--- config.mk ---
export PLATFORM = ihp-sg13g2
export DESIGN_NAME = output_buffer_drain_flat
export DESIGN_NICKNAME = d
export VERILOG_FILES = /design/src/rtl/output_buffer_drain_if.sv /design/src/rtl/output_buffer_drain.sv /design/src/flat_wrapper.sv
export SDC_FILE = /design/constraint.sdc
export NUM_CORES = 1
export LEC_CHECK = 0
export ABC_AREA = 1
export BUFFER_PORTS_ARGS = -buffer_cell sg13g2_buf_2
export CAP_MARGIN = 20
export CORE_AREA = 25 25 428 331
export CTS_CLUSTER_SIZE = 6
export DETAILED_ROUTE_END_ITERATION = 7
export DIE_AREA = 0 0 453 356
export SYNTH_ARGS = -nofsm -noshare
export SYNTH_HDL_FRONTEND = slang
export SYNTH_SLANG_ARGS = --single-unit
--- constraint.sdc ---
create_clock -name clk -period 31.6 [get_ports clk]
set_input_delay 3.16 -clock clk [delete_from_list [all_inputs] [get_ports clk]]
set_output_delay 3.16 -clock clk [all_outputs]
set_load 0.01 [all_outputs]
--- src/rtl/output_buffer_drain_if.sv ---
// Handshake bundle between the accumulator/host side and the result buffer.
// master drives accumulator writes and drain control; slave is the buffer.
interface output_buffer_drain_if #(
  parameter int unsigned DATA_W = 32,
  parameter int unsigned ADDR_W = 4
);
  logic [DATA_W-1:0] acc_data;
  logic [ADDR_W-1:0] acc_addr;
  logic              clear;
  logic              drain_start;
  logic              out_ready;
  logic              out_valid;
  logic [DATA_W-1:0] out_data;
  logic [ADDR_W-1:0] out_addr;
  logic              busy;
  logic              full;
  logic              overwrite_err;

  modport master (
    output acc_data, acc_addr, clear, drain_start, out_ready,
    input  out_valid, out_data, out_addr, busy, full, overwrite_err
  );

  modport slave (
    input  acc_data, acc_addr, clear, drain_start, out_ready,
    output out_valid, out_data, out_addr, busy, full, overwrite_err
  );
endinterface

--- src/rtl/output_buffer_drain.sv ---
// Addressed result buffer: captures accumulator writes into entries 1..DEPTH-1
// and drains valid entries in ascending address order over a valid/ready stream.
module output_buffer_drain #(
  parameter int unsigned DATA_W = 32,
  parameter int unsigned ADDR_W = 4
) (
  input  logic                   clk,
  input  logic                   rst,
  output_buffer_drain_if.slave   bus
);

  localparam int unsigned        DEPTH = 2 ** ADDR_W;
  localparam logic [ADDR_W-1:0]  FIRST = ADDR_W'(1);
  localparam logic [ADDR_W-1:0]  LAST  = ADDR_W'(DEPTH - 1);

  typedef enum logic [1:0] {IDLE, SCAN, PRESENT} state_t;

  state_t              state_q, state_d;
  logic [ADDR_W-1:0]   ptr_q, ptr_d;
  logic [DATA_W-1:0]   mem_q [DEPTH];
  logic [DATA_W-1:0]   mem_d [DEPTH];
  logic [DEPTH-1:0]    valid_q, valid_d;
  logic                out_valid_q, out_valid_d;
  logic [DATA_W-1:0]   out_data_q, out_data_d;
  logic [ADDR_W-1:0]   out_addr_q, out_addr_d;
  logic                err_q, err_d;
  logic                wr;
  logic                hs;

  always_comb begin
    state_d     = state_q;
    ptr_d       = ptr_q;
    mem_d       = mem_q;
    valid_d     = valid_q;
    out_valid_d = out_valid_q;
    out_data_d  = out_data_q;
    out_addr_d  = out_addr_q;
    err_d       = err_q;
    wr          = (bus.acc_addr != '0);
    hs          = (state_q == PRESENT) && out_valid_q && bus.out_ready;

    if (bus.clear) begin
      valid_d     = '0;
      err_d       = 1'b0;
      out_valid_d = 1'b0;
      state_d     = IDLE;
      ptr_d       = FIRST;
    end else begin
      unique case (state_q)
        IDLE: begin
          if (bus.drain_start) begin
            ptr_d   = FIRST;
            state_d = SCAN;
          end
        end
        SCAN: begin
          if (valid_q[ptr_q]) begin
            out_data_d  = mem_q[ptr_q];
            out_addr_d  = ptr_q;
            out_valid_d = 1'b1;
            state_d     = PRESENT;
          end else if (ptr_q == LAST) begin
            state_d = IDLE;
          end else begin
            ptr_d = ptr_q + FIRST;
          end
        end
        PRESENT: begin
          if (hs) begin
            out_valid_d    = 1'b0;
            valid_d[ptr_q] = 1'b0;
            if (ptr_q == LAST) begin
              state_d = IDLE;
            end else begin
              ptr_d   = ptr_q + FIRST;
              state_d = SCAN;
            end
          end
        end
        default: state_d = IDLE;
      endcase
    end

    // Write applied last so it overrides both clear and the handshake's
    // valid-bit drop for its own entry; clear still wins for the error flag.
    if (wr) begin
      mem_d[bus.acc_addr]   = bus.acc_data;
      valid_d[bus.acc_addr] = 1'b1;
      if (valid_q[bus.acc_addr] && !(hs && (bus.acc_addr == ptr_q)) && !bus.clear) begin
        err_d = 1'b1;
      end
    end
  end

  always_ff @(posedge clk or posedge rst) begin
    if (rst) begin
      state_q     <= IDLE;
      ptr_q       <= FIRST;
      valid_q     <= '0;
      out_valid_q <= 1'b0;
      out_data_q  <= '0;
      out_addr_q  <= '0;
      err_q       <= 1'b0;
      for (int unsigned i = 0; i < DEPTH; i++) begin
        mem_q[i] <= '0;
      end
    end else begin
      state_q     <= state_d;
      ptr_q       <= ptr_d;
      valid_q     <= valid_d;
      out_valid_q <= out_valid_d;
      out_data_q  <= out_data_d;
      out_addr_q  <= out_addr_d;
      err_q       <= err_d;
      mem_q       <= mem_d;
    end
  end

  assign bus.out_valid     = out_valid_q;
  assign bus.out_data      = out_data_q;
  assign bus.out_addr      = out_addr_q;
  assign bus.busy          = (state_q != IDLE);
  assign bus.full          = &valid_q[DEPTH-1:1];
  assign bus.overwrite_err = err_q;

endmodule

--- src/flat_wrapper.sv ---
// flat-port wrapper written by rule: the top's interface ports become plain ports
module output_buffer_drain_flat 
#(
  parameter int unsigned DATA_W = 32,
  parameter int unsigned ADDR_W = 4
)
  (clk, rst, bus_acc_data, bus_acc_addr, bus_clear, bus_drain_start, bus_out_ready, bus_out_valid, bus_out_data, bus_out_addr, bus_busy, bus_full, bus_overwrite_err);
  output_buffer_drain_if #(.DATA_W(DATA_W), .ADDR_W(ADDR_W)) bus_i ();
  input  logic clk;
  input  logic rst;
  input wire logic [$bits(bus_i.acc_data)-1:0] bus_acc_data;
  input wire logic [$bits(bus_i.acc_addr)-1:0] bus_acc_addr;
  input wire logic [$bits(bus_i.clear)-1:0] bus_clear;
  input wire logic [$bits(bus_i.drain_start)-1:0] bus_drain_start;
  input wire logic [$bits(bus_i.out_ready)-1:0] bus_out_ready;
  output wire logic [$bits(bus_i.out_valid)-1:0] bus_out_valid;
  output wire logic [$bits(bus_i.out_data)-1:0] bus_out_data;
  output wire logic [$bits(bus_i.out_addr)-1:0] bus_out_addr;
  output wire logic [$bits(bus_i.busy)-1:0] bus_busy;
  output wire logic [$bits(bus_i.full)-1:0] bus_full;
  output wire logic [$bits(bus_i.overwrite_err)-1:0] bus_overwrite_err;
  assign bus_i.acc_data = bus_acc_data;
  assign bus_i.acc_addr = bus_acc_addr;
  assign bus_i.clear = bus_clear;
  assign bus_i.drain_start = bus_drain_start;
  assign bus_i.out_ready = bus_out_ready;
  assign bus_out_valid = bus_i.out_valid;
  assign bus_out_data = bus_i.out_data;
  assign bus_out_addr = bus_i.out_addr;
  assign bus_busy = bus_i.busy;
  assign bus_full = bus_i.full;
  assign bus_overwrite_err = bus_i.overwrite_err;
  output_buffer_drain #(.DATA_W(DATA_W), .ADDR_W(ADDR_W)) u_core (.clk(clk), .rst(rst), .bus(bus_i));
endmodule
Word level (Yosys, flattened, before mapping)

Index checks and enable logic that the tools add are counted.

Register bits: 572
Bits of input ports: 41
Output and inout port bits: 40

Add/subtract/negate cells: 1
$lt $le $gt $ge: 7
Equality and inequality tests: 9
Muxes and demuxes: 38
Bitwise logic cells: 6
Reduce and logical (&&, ||, !) cells: 20

Operators by type and width:

| kind                 | number |
|---|---|
| $bwmux W512          | 1 |
| $bmux W32 S4         | 1 |
| $demux W32 S4        | 1 |
| $mux W32             | 3 |
| $mux W16             | 4 |
| $mux W4              | 5 |
| $and A16 B16 Y16     | 1 |
| $not A16 Y16         | 1 |
| $or A16 B16 Y16      | 1 |
| $reduce_and A15 Y1   | 1 |
| $pmux W4 S3          | 1 |
| $mux W1              | 11 |
| $ge A5 B5 Y1 const B | 2 |
| $lt A4 B5 Y1 const B | 2 |
| $mux W2              | 5 |
| $not A4 Y5           | 2 |
| $reduce_and A3 Y1    | 3 |
| $bmux W1 S4          | 2 |
| $demux W1 S4         | 2 |
| $ge A4 B1 Y1 const B | 2 |
| $logic_and A1 B1 Y1  | 8 |
| $reduce_bool A4 Y1   | 2 |
| $ne A3 B2 Y1 const B | 2 |
| $ne A3 B3 Y1 const B | 2 |
| other kinds (15)     | 16 |

Longest topological paths before layout

Gate-level depths: netlist of run 1.

Depth in word-level cells: 11
Depth in mapped cells: 15
Depth with buffers taken out: 12

Worst setup path before layout of run 1

OpenSTA, ideal clock, no wires.

Path type: input -> register
Start: in bus_clear
End: reg u_core.ptr_q[0]
Data arrival time: 3841 ps
Data required time: 31481 ps
Setup slack: 27640 ps
Stages: 10
Buffers on the path: 2
Cell sequence: buf_8 > nor2_1 > nand2_1 > nor2b_1 > buf_4 > nor2_1 > nor3_2 > nand2_2 > nand2_1 > nand2_1

Longest elaborated chain between the ends: 2
Elaborated cells on any way between the ends: 6
Classes of those cells: eq/ne (3); mux (1); reduce/logical (2)

Ends and longest elaborated chain:

| element                                              | RTL line                   | text |
|---|---|---|
| from (decl)                                          | flat_wrapper.sv:13         | `input wire logic [$bits(bus_i.clear)-1:0] bus_clear;` |
| $ne A3 B3 Y1 (no line), or another cell as far along | --                         |  |
| $reduce_and A4 Y1 (no line)                          | --                         |  |
| to (signal assigned)                                 | output_buffer_drain.sv:109 | `ptr_q <= ptr_d;` |
| to (decl)                                            | output_buffer_drain.sv:19  | `logic [ADDR_W-1:0] ptr_q, ptr_d;` |

Parallel ways exist; a longest one is shown, timed or not.
A chain may end at the register's enable or synchronous reset.

==> results by group, run 1 <==
Outcome
  • Status: finished with violations
  • Failing checks: max-fanout violations

Synth
  • Post-synthesis cell type count: 29
  • Synth Instances: 2586
  • Area leader, netlist: dfrbpq_1
  • Syn nets: 2627
  • Mean post-synth cell area: 17.3 sq um
  • Synth top cells by count: nand2_1, dfrbpq_1, o21ai_1
  • Top-count cell post-synth: nand2_1
  • Yosys top cell area share: 0.591
  • Sequential-to-total area share from yosys stat: 0.591
  • Yosys warning total: 1
  • Top_reg_cell synth: dfrbpq_1
  • Synth top area cells: dfrbpq_1, o21ai_1, nand2_1, a22oi_1, a21oi_1
  • Seq cells post-synth: 540
  • Mapped Area: 44800 sq um

Timing
  • Final hold vios: 0
  • Endpoints failing setup: 0
  • Final Worst Setup Slack: 26.91 ns
  • Max-fanout violation count: 1
  • Crit share post-route: 0.148
  • RSZ-0062 raised after global routing: no
  • Rel. slew slack: 0.785
  • Setup TNS: 0 ns
  • Highest achievable clock rate: 213 MHz
  • Max Slew Vio Count: 0
  • Clock Skew: 0.00644 ns
  • Crit path time final: 4.69 ns
  • Slew at the pin closest to its max-slew limit: 0.538 ns

Place
  • Gpl congestion: 0.459
  • PortBufs: 80
  • Place WS: 26.54 ns
  • Inst Count DP: 2809
  • DP HPWL: 71800 microns
  • Placement Cell Area: 45400 sq um

Setup path
  • Crit. End Element: async pin
  • Worst-path fanout max: 8
  • Crit-path cells: buf_2 > inv_1 > buf_1 > buf_1 > buf_1 > buf_1 > buf_1 > buf_1
  • Most frequent CP cell: buf_1
  • Worst Setup Path Type: in2async
  • Slowest CP cell: buf_1
  • Max stage delay on crit path: 0.28 ns
  • R2r setup slk: 28.65 ns
  • CP Buf/Inv Count: 8
  • Worst EP arrival: 4.84 ns
  • Worst Path Required: 31.75 ns
  • Critical Path Start Type: input port
  • Crit path max-delay family: buffers and inverters

CTS
  • Clk sinks: 540
  • Post-CTS sizing: 0
  • Clock Tree Buf Depth: 3
  • Setup Buffers After CTS: 0
  • CTS tree: built
  • Clock slew at reported path FFs: 0.02 ns
  • Num CTS Buffers: 107
  • Root Buffer Master: buf_16
  • Skew-Pair Late Insertion Delay: 0.33 ns
  • Htree depth: 4
  • # hold bufs at CTS: 0

Global route
  • Grt total ovfl: 0
  • All-Layer GR Usage: 0.0765
  • First-pass GRT wire length: 147000 microns
  • Initial antenna violation count: 0
  • Number of global-route vias before repair: 20400
  • Largest net degree at the start of global routing: 17

Cells and area
  • Area Growth Syn to Fin: 12.9%
  • Count of nets after finishing: 2959
  • N_diodes: 0
  • Non-filler cells, final: 2922
  • Design area: 50500 sq um
  • Share of cells above drive strength 1: 0.0900

Drt
  • Router iterations before antenna repair: 5
  • DRC errors left: 0
  • Final wirelength: 97200 microns
  • Routed vias/inst: 6.77
  • Initial drt markers: 998
  • Via count: 19800
  • Routed Antenna Nets: 0
  • Routed len/inst: 33.3 microns

Floorplan
  • Die height: 356 microns
  • Die Area: 161000 sq um
  • Tapcells: 0
  • Starting Density: 0.368
  • Core Footprint: 122000 sq um
  • Die width: 453 microns
  • Num rows: 80
  • # IOs: 81

Power
  • Pwr per Cell Area: 42.6 nW/um^2
  • Pwr Total: 2150 uW
  • Max VDD drop: 2400 uV
  • Leakage: 4.78 uW

Job
  • Max-Cap Viols: 0

Hold path
  • Hold WC Path Type: reg2reg
## metrics by stage
stage                util  hold slack [ns]
finish              0.415            0.283
global route        0.415            0.294
CTS                 0.415            0.286
detailed placement  0.373            0.275
global placement    0.373            0.277
floorplan               -            0.265
## sequential cells by signal, indices dropped and copies added (netlist names)
| name | cells |
|---|---|
| u_core.bus.out_addr | 4 |
| u_core.bus.out_data | 32 |
| u_core.bus.out_valid | 1 |
| u_core.bus.overwrite_err | 1 |
| u_core.mem_q | 480 |
| u_core.ptr_q | 4 |
| u_core.state_q | 2 |
| u_core.valid_q | 16 |
## layer usage
metal	track usage	up-vias	part of all wire	wire length (microns)
Metal1	-	9903	-	-
Metal2	0.163	9532	0.47	45500
Metal3	0.144	344	0.51	49700
Metal4	0.000697	2	0.021	2050
Metal5	0	-	0.000062	6
## final timing paths
check	start	end	depth (start not counted)
worst max-delay path	rst	u_core.mem_q[406]$_DFFE_PP0P_	8
worst min-delay path	u_core.bus.overwrite_err$_DFF_PP0_	u_core.bus.overwrite_err$_DFF_PP0_	2
worst max register to register	u_core.ptr_q[0]$_DFFE_PP1P_	u_core.bus.out_data[28]$_DFFE_PP0P_	17
worst min register to register	u_core.bus.overwrite_err$_DFF_PP0_	u_core.bus.overwrite_err$_DFF_PP0_	2
max in group clk	bus_clear	u_core.bus.out_data[28]$_DFFE_PP0P_	10
min in group asynchronous	rst	u_core.mem_q[258]$_DFFE_PP0P_	2
## worst reg2reg max path, delay by kind of cell (launching register included)
kind                   cells  stage delay (ns)
AO/OA/AOI/OAI              1             0.07
flip-flops                 1             0.25
AND/OR/NAND/NOR            9             0.69
buffers and inverters      7             1.82
## area by class of cell
| cell class | instances | area, sq um |
|---|---|---|
| Fill cell | 7246 | 71100 |
| Sequential cell | 540 | 26500 |
| Timing Repair Buffer | 458 | 3470 |
| Clock buffer | 113 | 5130 |
| Multi-Input combinational cell | 1716 | 14900 |
| Inverter | 95 | 555 |
## logic make-up after synthesis
family / count (synthesis) / share of synthesized area
flip-flops: 540 / 0.591
AO/OA/AOI/OAI: 886 / 0.191
AND/OR/NAND/NOR: 825 / 0.140
XOR/XNOR: 5 / 0.00162
buffers and inverters: 330 / 0.0759
## cells in the final DEF, fill, tap and decap left out, drive strengths merged
cell | netlist | layout
inv | 95 | 95
buf | 235 | 571
nor3 | 17 | 17
o21ai | 493 | 493
xnor2 | 3 | 3
nand2b | 11 | 11
and3 | 1 | 1
xor2 | 2 | 2
nand3 | 20 | 20
dfrbpq | 540 | 540
nor2 | 137 | 137
nand2 | 624 | 624
a22oi | 227 | 227
nand4 | 5 | 5
a21oi | 166 | 166
nor4 | 1 | 1
nor2b | 9 | 9
## power breakdown
group	switching, uW	internal (uW)
combinational	165	88.6
clock	230	518
sequential	47.7	1100
total	442	1700
Power figures use the tool's default switching activity.
==> inputs of run 2 (changes only) <==
- ABC_AREA: 1 -> 0
- CORE_AREA: 25 25 428 331 -> 25 25 431 333
- DIE_AREA: 0 0 453 356 -> 0 0 456 358
- clock period: 31.6 -> 4.11 ns (I/O delays scaled with it)
==> run 2 against run 1 <==
The flow still finishes with violations (max-fanout violations); setup slack lost 25 ns; non-clock buffer count decreased by 106; clock skew is 0.0038 ns higher; power increased to 7.6 times the previous value; critical endpoint is now u_core.bus.out_data[21]$_DFFE_PP0P_; count of clock-buffer cells in the layout is the same; global-route usage shrank 0.57 points; sequential power rose to 7.9 times the previous value; area after synthesis is 1.4% higher.
==> results by group, run 2 <==
Floorplan
  • Die Area: 163000 sq um
  • Starting Density: 0.366
  • # IOs: 81
  • Num rows: 81
  • Die width: 456 microns
  • Core Footprint: 124000 sq um
  • Die height: 358 microns
  • Tapcells: 0

Synth
  • Yosys warning total: 1
  • Area leader, netlist: dfrbpq_1
  • Synth Instances: 1653
  • Post-synthesis cell type count: 32
  • Sequential-to-total area share from yosys stat: 0.583
  • Mean post-synth cell area: 27.5 sq um
  • Top_reg_cell synth: dfrbpq_1
  • Top-count cell post-synth: mux2_1
  • Synth top area cells: dfrbpq_1, mux2_1, mux4_1, buf_2, buf_1
  • Mapped Area: 45400 sq um
  • Yosys top cell area share: 0.583
  • Syn nets: 1694
  • Synth top cells by count: mux2_1, dfrbpq_1, mux4_1
  • Seq cells post-synth: 540

Global route
  • Initial antenna violation count: 0
  • Largest net degree at the start of global routing: 17
  • All-Layer GR Usage: 0.0708
  • Number of global-route vias before repair: 16300
  • Grt total ovfl: 0
  • First-pass GRT wire length: 133000 microns

Cells and area
  • Most frequent cells in the layout: mux2_1, dfrbpq_1, buf_1
  • Fillers: 6910
  • Area Growth Syn to Fin: 12.7%
  • Biggest register: u_core.mem_q
  • N_diodes: 0
  • Count of nets after finishing: 1958
  • Post-layout util: 0.412
  • Share of cells above drive strength 1: 0.106
  • Commonest non-fill, non-tap cell in the layout: mux2_1
  • Max reg flops: 480

CTS
  • Skew-Pair Late Insertion Delay: 0.34 ns
  • Post-CTS sizing: 0
  • Htree depth: 4
  • Clk sinks: 540
  • CTS tree: built
  • Clock Tree Buf Depth: 3
  • Setup Buffers After CTS: 0
  • Num CTS Buffers: 107
  • Clock slew at reported path FFs: 0.02 ns
  • Root Buffer Master: buf_16
  • # hold bufs at CTS: 0

Place
  • PortBufs: 80
  • DP HPWL: 64900 microns
  • Gpl congestion: 0.476

Timing
  • Final hold vios: 0
  • Crit path time final: 2.54 ns
  • Final hold slack: 0.290 ns
  • Endpoints failing setup: 0
  • Slew at the pin closest to its max-slew limit: 0.869 ns
  • Rel. slew slack: 0.653
  • Max-fanout violation count: 1
  • Setup TNS: 0 ns
  • RSZ-0062 raised after global routing: no
  • Max Slew Vio Count: 0
  • Highest achievable clock rate: 394 MHz
  • Crit share post-route: 0.618
  • Clock Skew: 0.0102 ns

Power
  • Max VDD drop: 5470 uV
  • Gate power share: 0.103
  • Pwr per Cell Area: 321 nW/um^2
  • Pint: 13600 uW
  • Flop pwr share: 0.546
  • Clock share of power: 0.351
  • Sw frac: 0.172
  • Leakage: 5.00 uW
  • Sw Pwr: 2820 uW

Drt
  • Routed len/inst: 46.8 microns
  • Initial drt markers: 548
  • Metal3 Wirelength: 45700 microns
  • DRC errors left: 0
  • Final wirelength: 89900 microns
  • Wl on Metal2: 43700 microns
  • Router iterations before antenna repair: 4
  • Routed vias/inst: 7.48
  • Metal4 Routed Length: 428 microns
  • Routed Antenna Nets: 0
  • Via count: 14400

Hold path
  • Hold path startpoint: u_core.bus.out_addr[0]$_DFFE_PP0P_
  • Hold WC Path Type: reg2reg

Setup path
  • Worst Setup Path Type: reg2reg
  • Worst Setup SP: u_core.ptr_q[1]$_DFFE_PP0P_
  • Crit. End Element: flop
  • Worst EP arrival: 2.75 ns
  • Worst-path fanout max: 8
  • FF-to-FF Start: u_core.ptr_q[1]$_DFFE_PP0P_
  • Critical Path Start Type: flop
  • Worst Path Required: 4.32 ns

Job
  • Max-Cap Viols: 0

Outcome
  • Status: finished with violations
  • Failing checks: max-fanout violations
-- run 2: cell types whose count changed after synthesis, sizes merged, moves of 13 or more --
cell | before | now
nand2 | 624 | 38
mux2 | 0 | 548
o21ai | 493 | 18
a22oi | 227 | 50
a21oi | 166 | 10
nor2 | 137 | 12
mux4 | 0 | 121
inv | 95 | 21
buf | 235 | 197
nor2b | 9 | 22
nor3 | 17 | 4
-- run 2: layer usage --
metal	share of wire	global-route usage	vias to the layer above
Metal2	0.49	0.153	7145
Metal3	0.51	0.132	92
Metal1	-	-	7126
Metal4	0.0048	0	2
Metal5	0.00052	0	-
-- run 2: worst paths after layout --
kind                                                        to  depth (start not counted)  slack [ns]
max                        u_core.bus.out_data[21]$_DFFE_PP0P_                          9        1.57
min                         u_core.bus.out_addr[0]$_DFFE_PP0P_                          2        0.29
max reg2reg                u_core.bus.out_data[21]$_DFFE_PP0P_                          9        1.57
min reg2reg                 u_core.bus.out_addr[0]$_DFFE_PP0P_                          2        0.29
max in group asynchronous        u_core.mem_q[227]$_DFFE_PP0P_                          7        2.40
min in group asynchronous        u_core.mem_q[335]$_DFFE_PP0P_                          2        0.32
-- run 2: stage by stage --
stage,power [uW],instance area [sq um],worst slack [ns],std cells
floorplan,10200,45400,1.18,1653
global placement,10600,46000,1.58,1808
detailed placement,10700,46000,1.57,1808
CTS,16400,51100,1.53,1921
global route,16800,51100,1.38,1921
finish,16400,51100,1.57,1921
-- run 2: final cells by class --
class / count / area, sq um / share of cell area
multi-input combinational: 895 / 16700 / 0.327
inverter: 21 / 120 / 0.00234
timing repair buffer: 352 / 2710 / 0.0529
clock buffer: 113 / 5130 / 0.100
sequential: 540 / 26500 / 0.517
-- run 2: critical path: stages (launching register included) --
cell      delay (ns)
dfrbpq_1        0.23
buf_1           0.34
buf_1           0.38
buf_1           0.34
buf_1           0.35
mux4_1          0.31
mux2_1          0.12
a22oi_1         0.10
nand3_1         0.12
mux2_1          0.12
-- run 2: cell families (layout without fill, tap and decap cells) --
group,Yosys count,count (layout),synth area share
AO/OA/AOI/OAI,83,83,0.0190
XOR/XNOR,4,4,0.00128
buffers and inverters,218,486,0.0484
multiplexers,669,669,0.321
flip-flops,540,540,0.583
AND/OR/NAND/NOR,139,139,0.0279
-- run 2: power groups by stage --
stage,clock (uW),sequential (uW),combinational [uW]
after floorplan,0,8900,1310
after global placement,0,8970,1670
after detailed placement,0,9000,1700
after CTS,5760,8960,1710
after global routing,5970,9040,1830
final,5760,8950,1690
==> inputs of run 3 (changes only) <==
- clock period: 4.11 -> 2.2 ns (I/O delays scaled with it)
==> run 3 against run 2 <==
Clock power increased by 86%; register-to-register slack got worse by 1.3 ns; power increased by 87%; global-route usage increased by 0.082 points; the flow still finishes with violations (max-fanout violations).
==> results by group, run 3 (synthesis results as in run 2) <==
Outcome
  • Status: finished with violations
  • Failing checks: max-fanout violations

Timing
  • Rel. slew slack: 0.785
  • Crit share post-route: 0.862
  • Final hold vios: 0
  • Final Worst Setup Slack: 0.305 ns
  • Slew at the pin closest to its max-slew limit: 0.539 ns
  • RSZ-0062 raised after global routing: no
  • Max-fanout violation count: 1
  • Max Slew Vio Count: 0
  • Endpoints failing setup: 0
  • Clock Skew: 0.0117 ns
  • Highest achievable clock rate: 528 MHz
  • Crit path time final: 1.90 ns
  • Setup TNS: 0 ns

Setup path
  • Worst Setup SP: u_core.ptr_q[0]$_DFFE_PP1P_
  • Critical Path Start Type: flop
  • Worst reg2reg path depth: 9
  • Terminus of the critical flop-to-flop path: u_core.bus.out_data[15]$_DFFE_PP0P_
  • Worst Path Required: 2.41 ns
  • R2r setup slk: 0.30 ns
  • Worst Setup Path Type: reg2reg
  • Worst EP arrival: 2.11 ns
  • Worst-path fanout max: 8
  • Crit. End Element: flop
  • FF-to-FF Start: u_core.ptr_q[0]$_DFFE_PP1P_

Cells and area
  • Share of cells above drive strength 1: 0.143
  • Area Growth Syn to Fin: 14.2%
  • Most frequent cells in the layout: mux2_1, dfrbpq_1, buf_1
  • Commonest non-fill, non-tap cell in the layout: mux2_1
  • N_diodes: 0
  • Post-layout util: 0.418
  • Multi-input logic area: 16700 sq um
  • Fillers: 6876
  • Count of nets after finishing: 2003
  • Max reg flops: 480
  • Biggest register: u_core.mem_q
  • Seq. cell area: 26500 sq um

Global route
  • Initial antenna violation count: 0
  • Grt total ovfl: 0
  • Largest net degree at the start of global routing: 17
  • Number of global-route vias before repair: 16300
  • All-Layer GR Usage: 0.0716
  • First-pass GRT wire length: 134000 microns

Hold path
  • Hold path startpoint: bus_acc_data[20]
  • Hold WC Path Type: in2reg
  • Hold endpoint: u_core.mem_q[340]$_DFFE_PP0P_
  • Hold path cells: 2

CTS
  • CTS tree: built
  • Root Buffer Master: buf_16
  • Post-CTS sizing: 0
  • Skew-Pair Late Insertion Delay: 0.34 ns
  • Htree depth: 4
  • Clock Tree Buf Depth: 3
  • Clock slew at reported path FFs: 0.02 ns
  • Num CTS Buffers: 107
  • Clk sinks: 540

Place
  • Place WS: 0.296 ns
  • DP HPWL: 65900 microns
  • Gpl congestion: 0.472
  • PortBufs: 80

Drt
  • Metal3 Wirelength: 45600 microns
  • Final wirelength: 91000 microns
  • Via count: 14500
  • Wl on Metal2: 44400 microns
  • Router iterations before antenna repair: 4
  • Routed len/inst: 46.3 microns
  • Routed Antenna Nets: 0
  • Metal4 Routed Length: 1010 microns
  • DRC errors left: 0
  • Routed vias/inst: 7.37
  • Initial drt markers: 608

Power
  • Max VDD drop: 7020 uV
  • Leakage: 4.97 uW
  • Pwr per Cell Area: 592 nW/um^2

Floorplan
  • Tapcells: 0
  • Num rows: 81
  • # IOs: 81
  • Core Footprint: 124000 sq um
  • Die width: 456 microns
  • Starting Density: 0.366
  • Die height: 358 microns
  • Die Area: 163000 sq um

Job
  • Max-Cap Viols: 0
## run 3: changes by cell type in the layout (fill, tap and decap cells not counted)
| cell | change |
|---|---|
| inv_8 | +1 |
| buf_2 | +53 |
| inv_4 | -1 |
| buf_4 | +16 |
| buf_1 | -33 |
| buf_8 | +8 |
| dlygate4sd3_1 | +1 |
## run 3: layout make-up
type	instances	share of cell area
inverters	21	0.00245
clock buffers	113	0.0989
flip-flops and latches	540	0.510
multi-input cells	895	0.323
repair buffers	397	0.0653
## run 3: per-layer routing
metal / global-route usage / vias up / share of wire
Metal1: - / 7215 / -
Metal2: 0.157 / 7124 / 0.49
Metal3: 0.132 / 142 / 0.50
Metal4: 0 / 4 / 0.011
Metal5: 0 / - / 0.00013
## run 3: critical path: stages (launching register included)
cell and delay, ns:
dfrbpq_1 0.34, buf_1 0.25, buf_2 0.17, buf_2 0.20, buf_1 0.15, mux4_1 0.15
mux2_1 0.12, a22oi_1 0.14, nand3_1 0.12, mux2_1 0.12
## run 3: how the worst max path moves through the flow
| stage | end | slack (ns) | cells after the start |
|---|---|---|---|
| floorplan | u_core.bus.out_addr[0]$_DFFE_PP0P_ | 0.59 | 1 |
| global placement | u_core.bus.out_data[15]$_DFFE_PP0P_ | 0.36 | 9 |
| detailed placement | u_core.bus.out_data[15]$_DFFE_PP0P_ | 0.30 | 9 |
| CTS | u_core.bus.out_data[15]$_DFFE_PP0P_ | 0.25 | 9 |
| global route | u_core.bus.out_data[15]$_DFFE_PP0P_ | 0.13 | 9 |
| finish | u_core.bus.out_data[15]$_DFFE_PP0P_ | 0.30 | 9 |
## run 3: per-stage QoR
step / cell area, sq um / power [uW] / hold WS [ns] / std cells
after global routing: 51800 / 31500 / 0.0340 / 1966
after global placement: 46700 / 19900 / 0.277 / 1852
after detailed placement: 46700 / 20000 / 0.277 / 1852
after CTS: 51800 / 30800 / 0.0194 / 1966
final: 51800 / 30700 / 0.0892 / 1966
after floorplan: 45400 / 19000 / 0.264 / 1653
## run 3: report_power, final
group | switching, uW | internal (uW)
clock | 3310 | 7440
sequential | 781 | 16000
combinational | 1210 | 2000
total | 5300 | 25400
## run 3: repair_timing
item / CTS / global route
setup buffers: 0 / 0
hold buffers: 1 / 0
endpoints found under the hold margin: 2 / 0
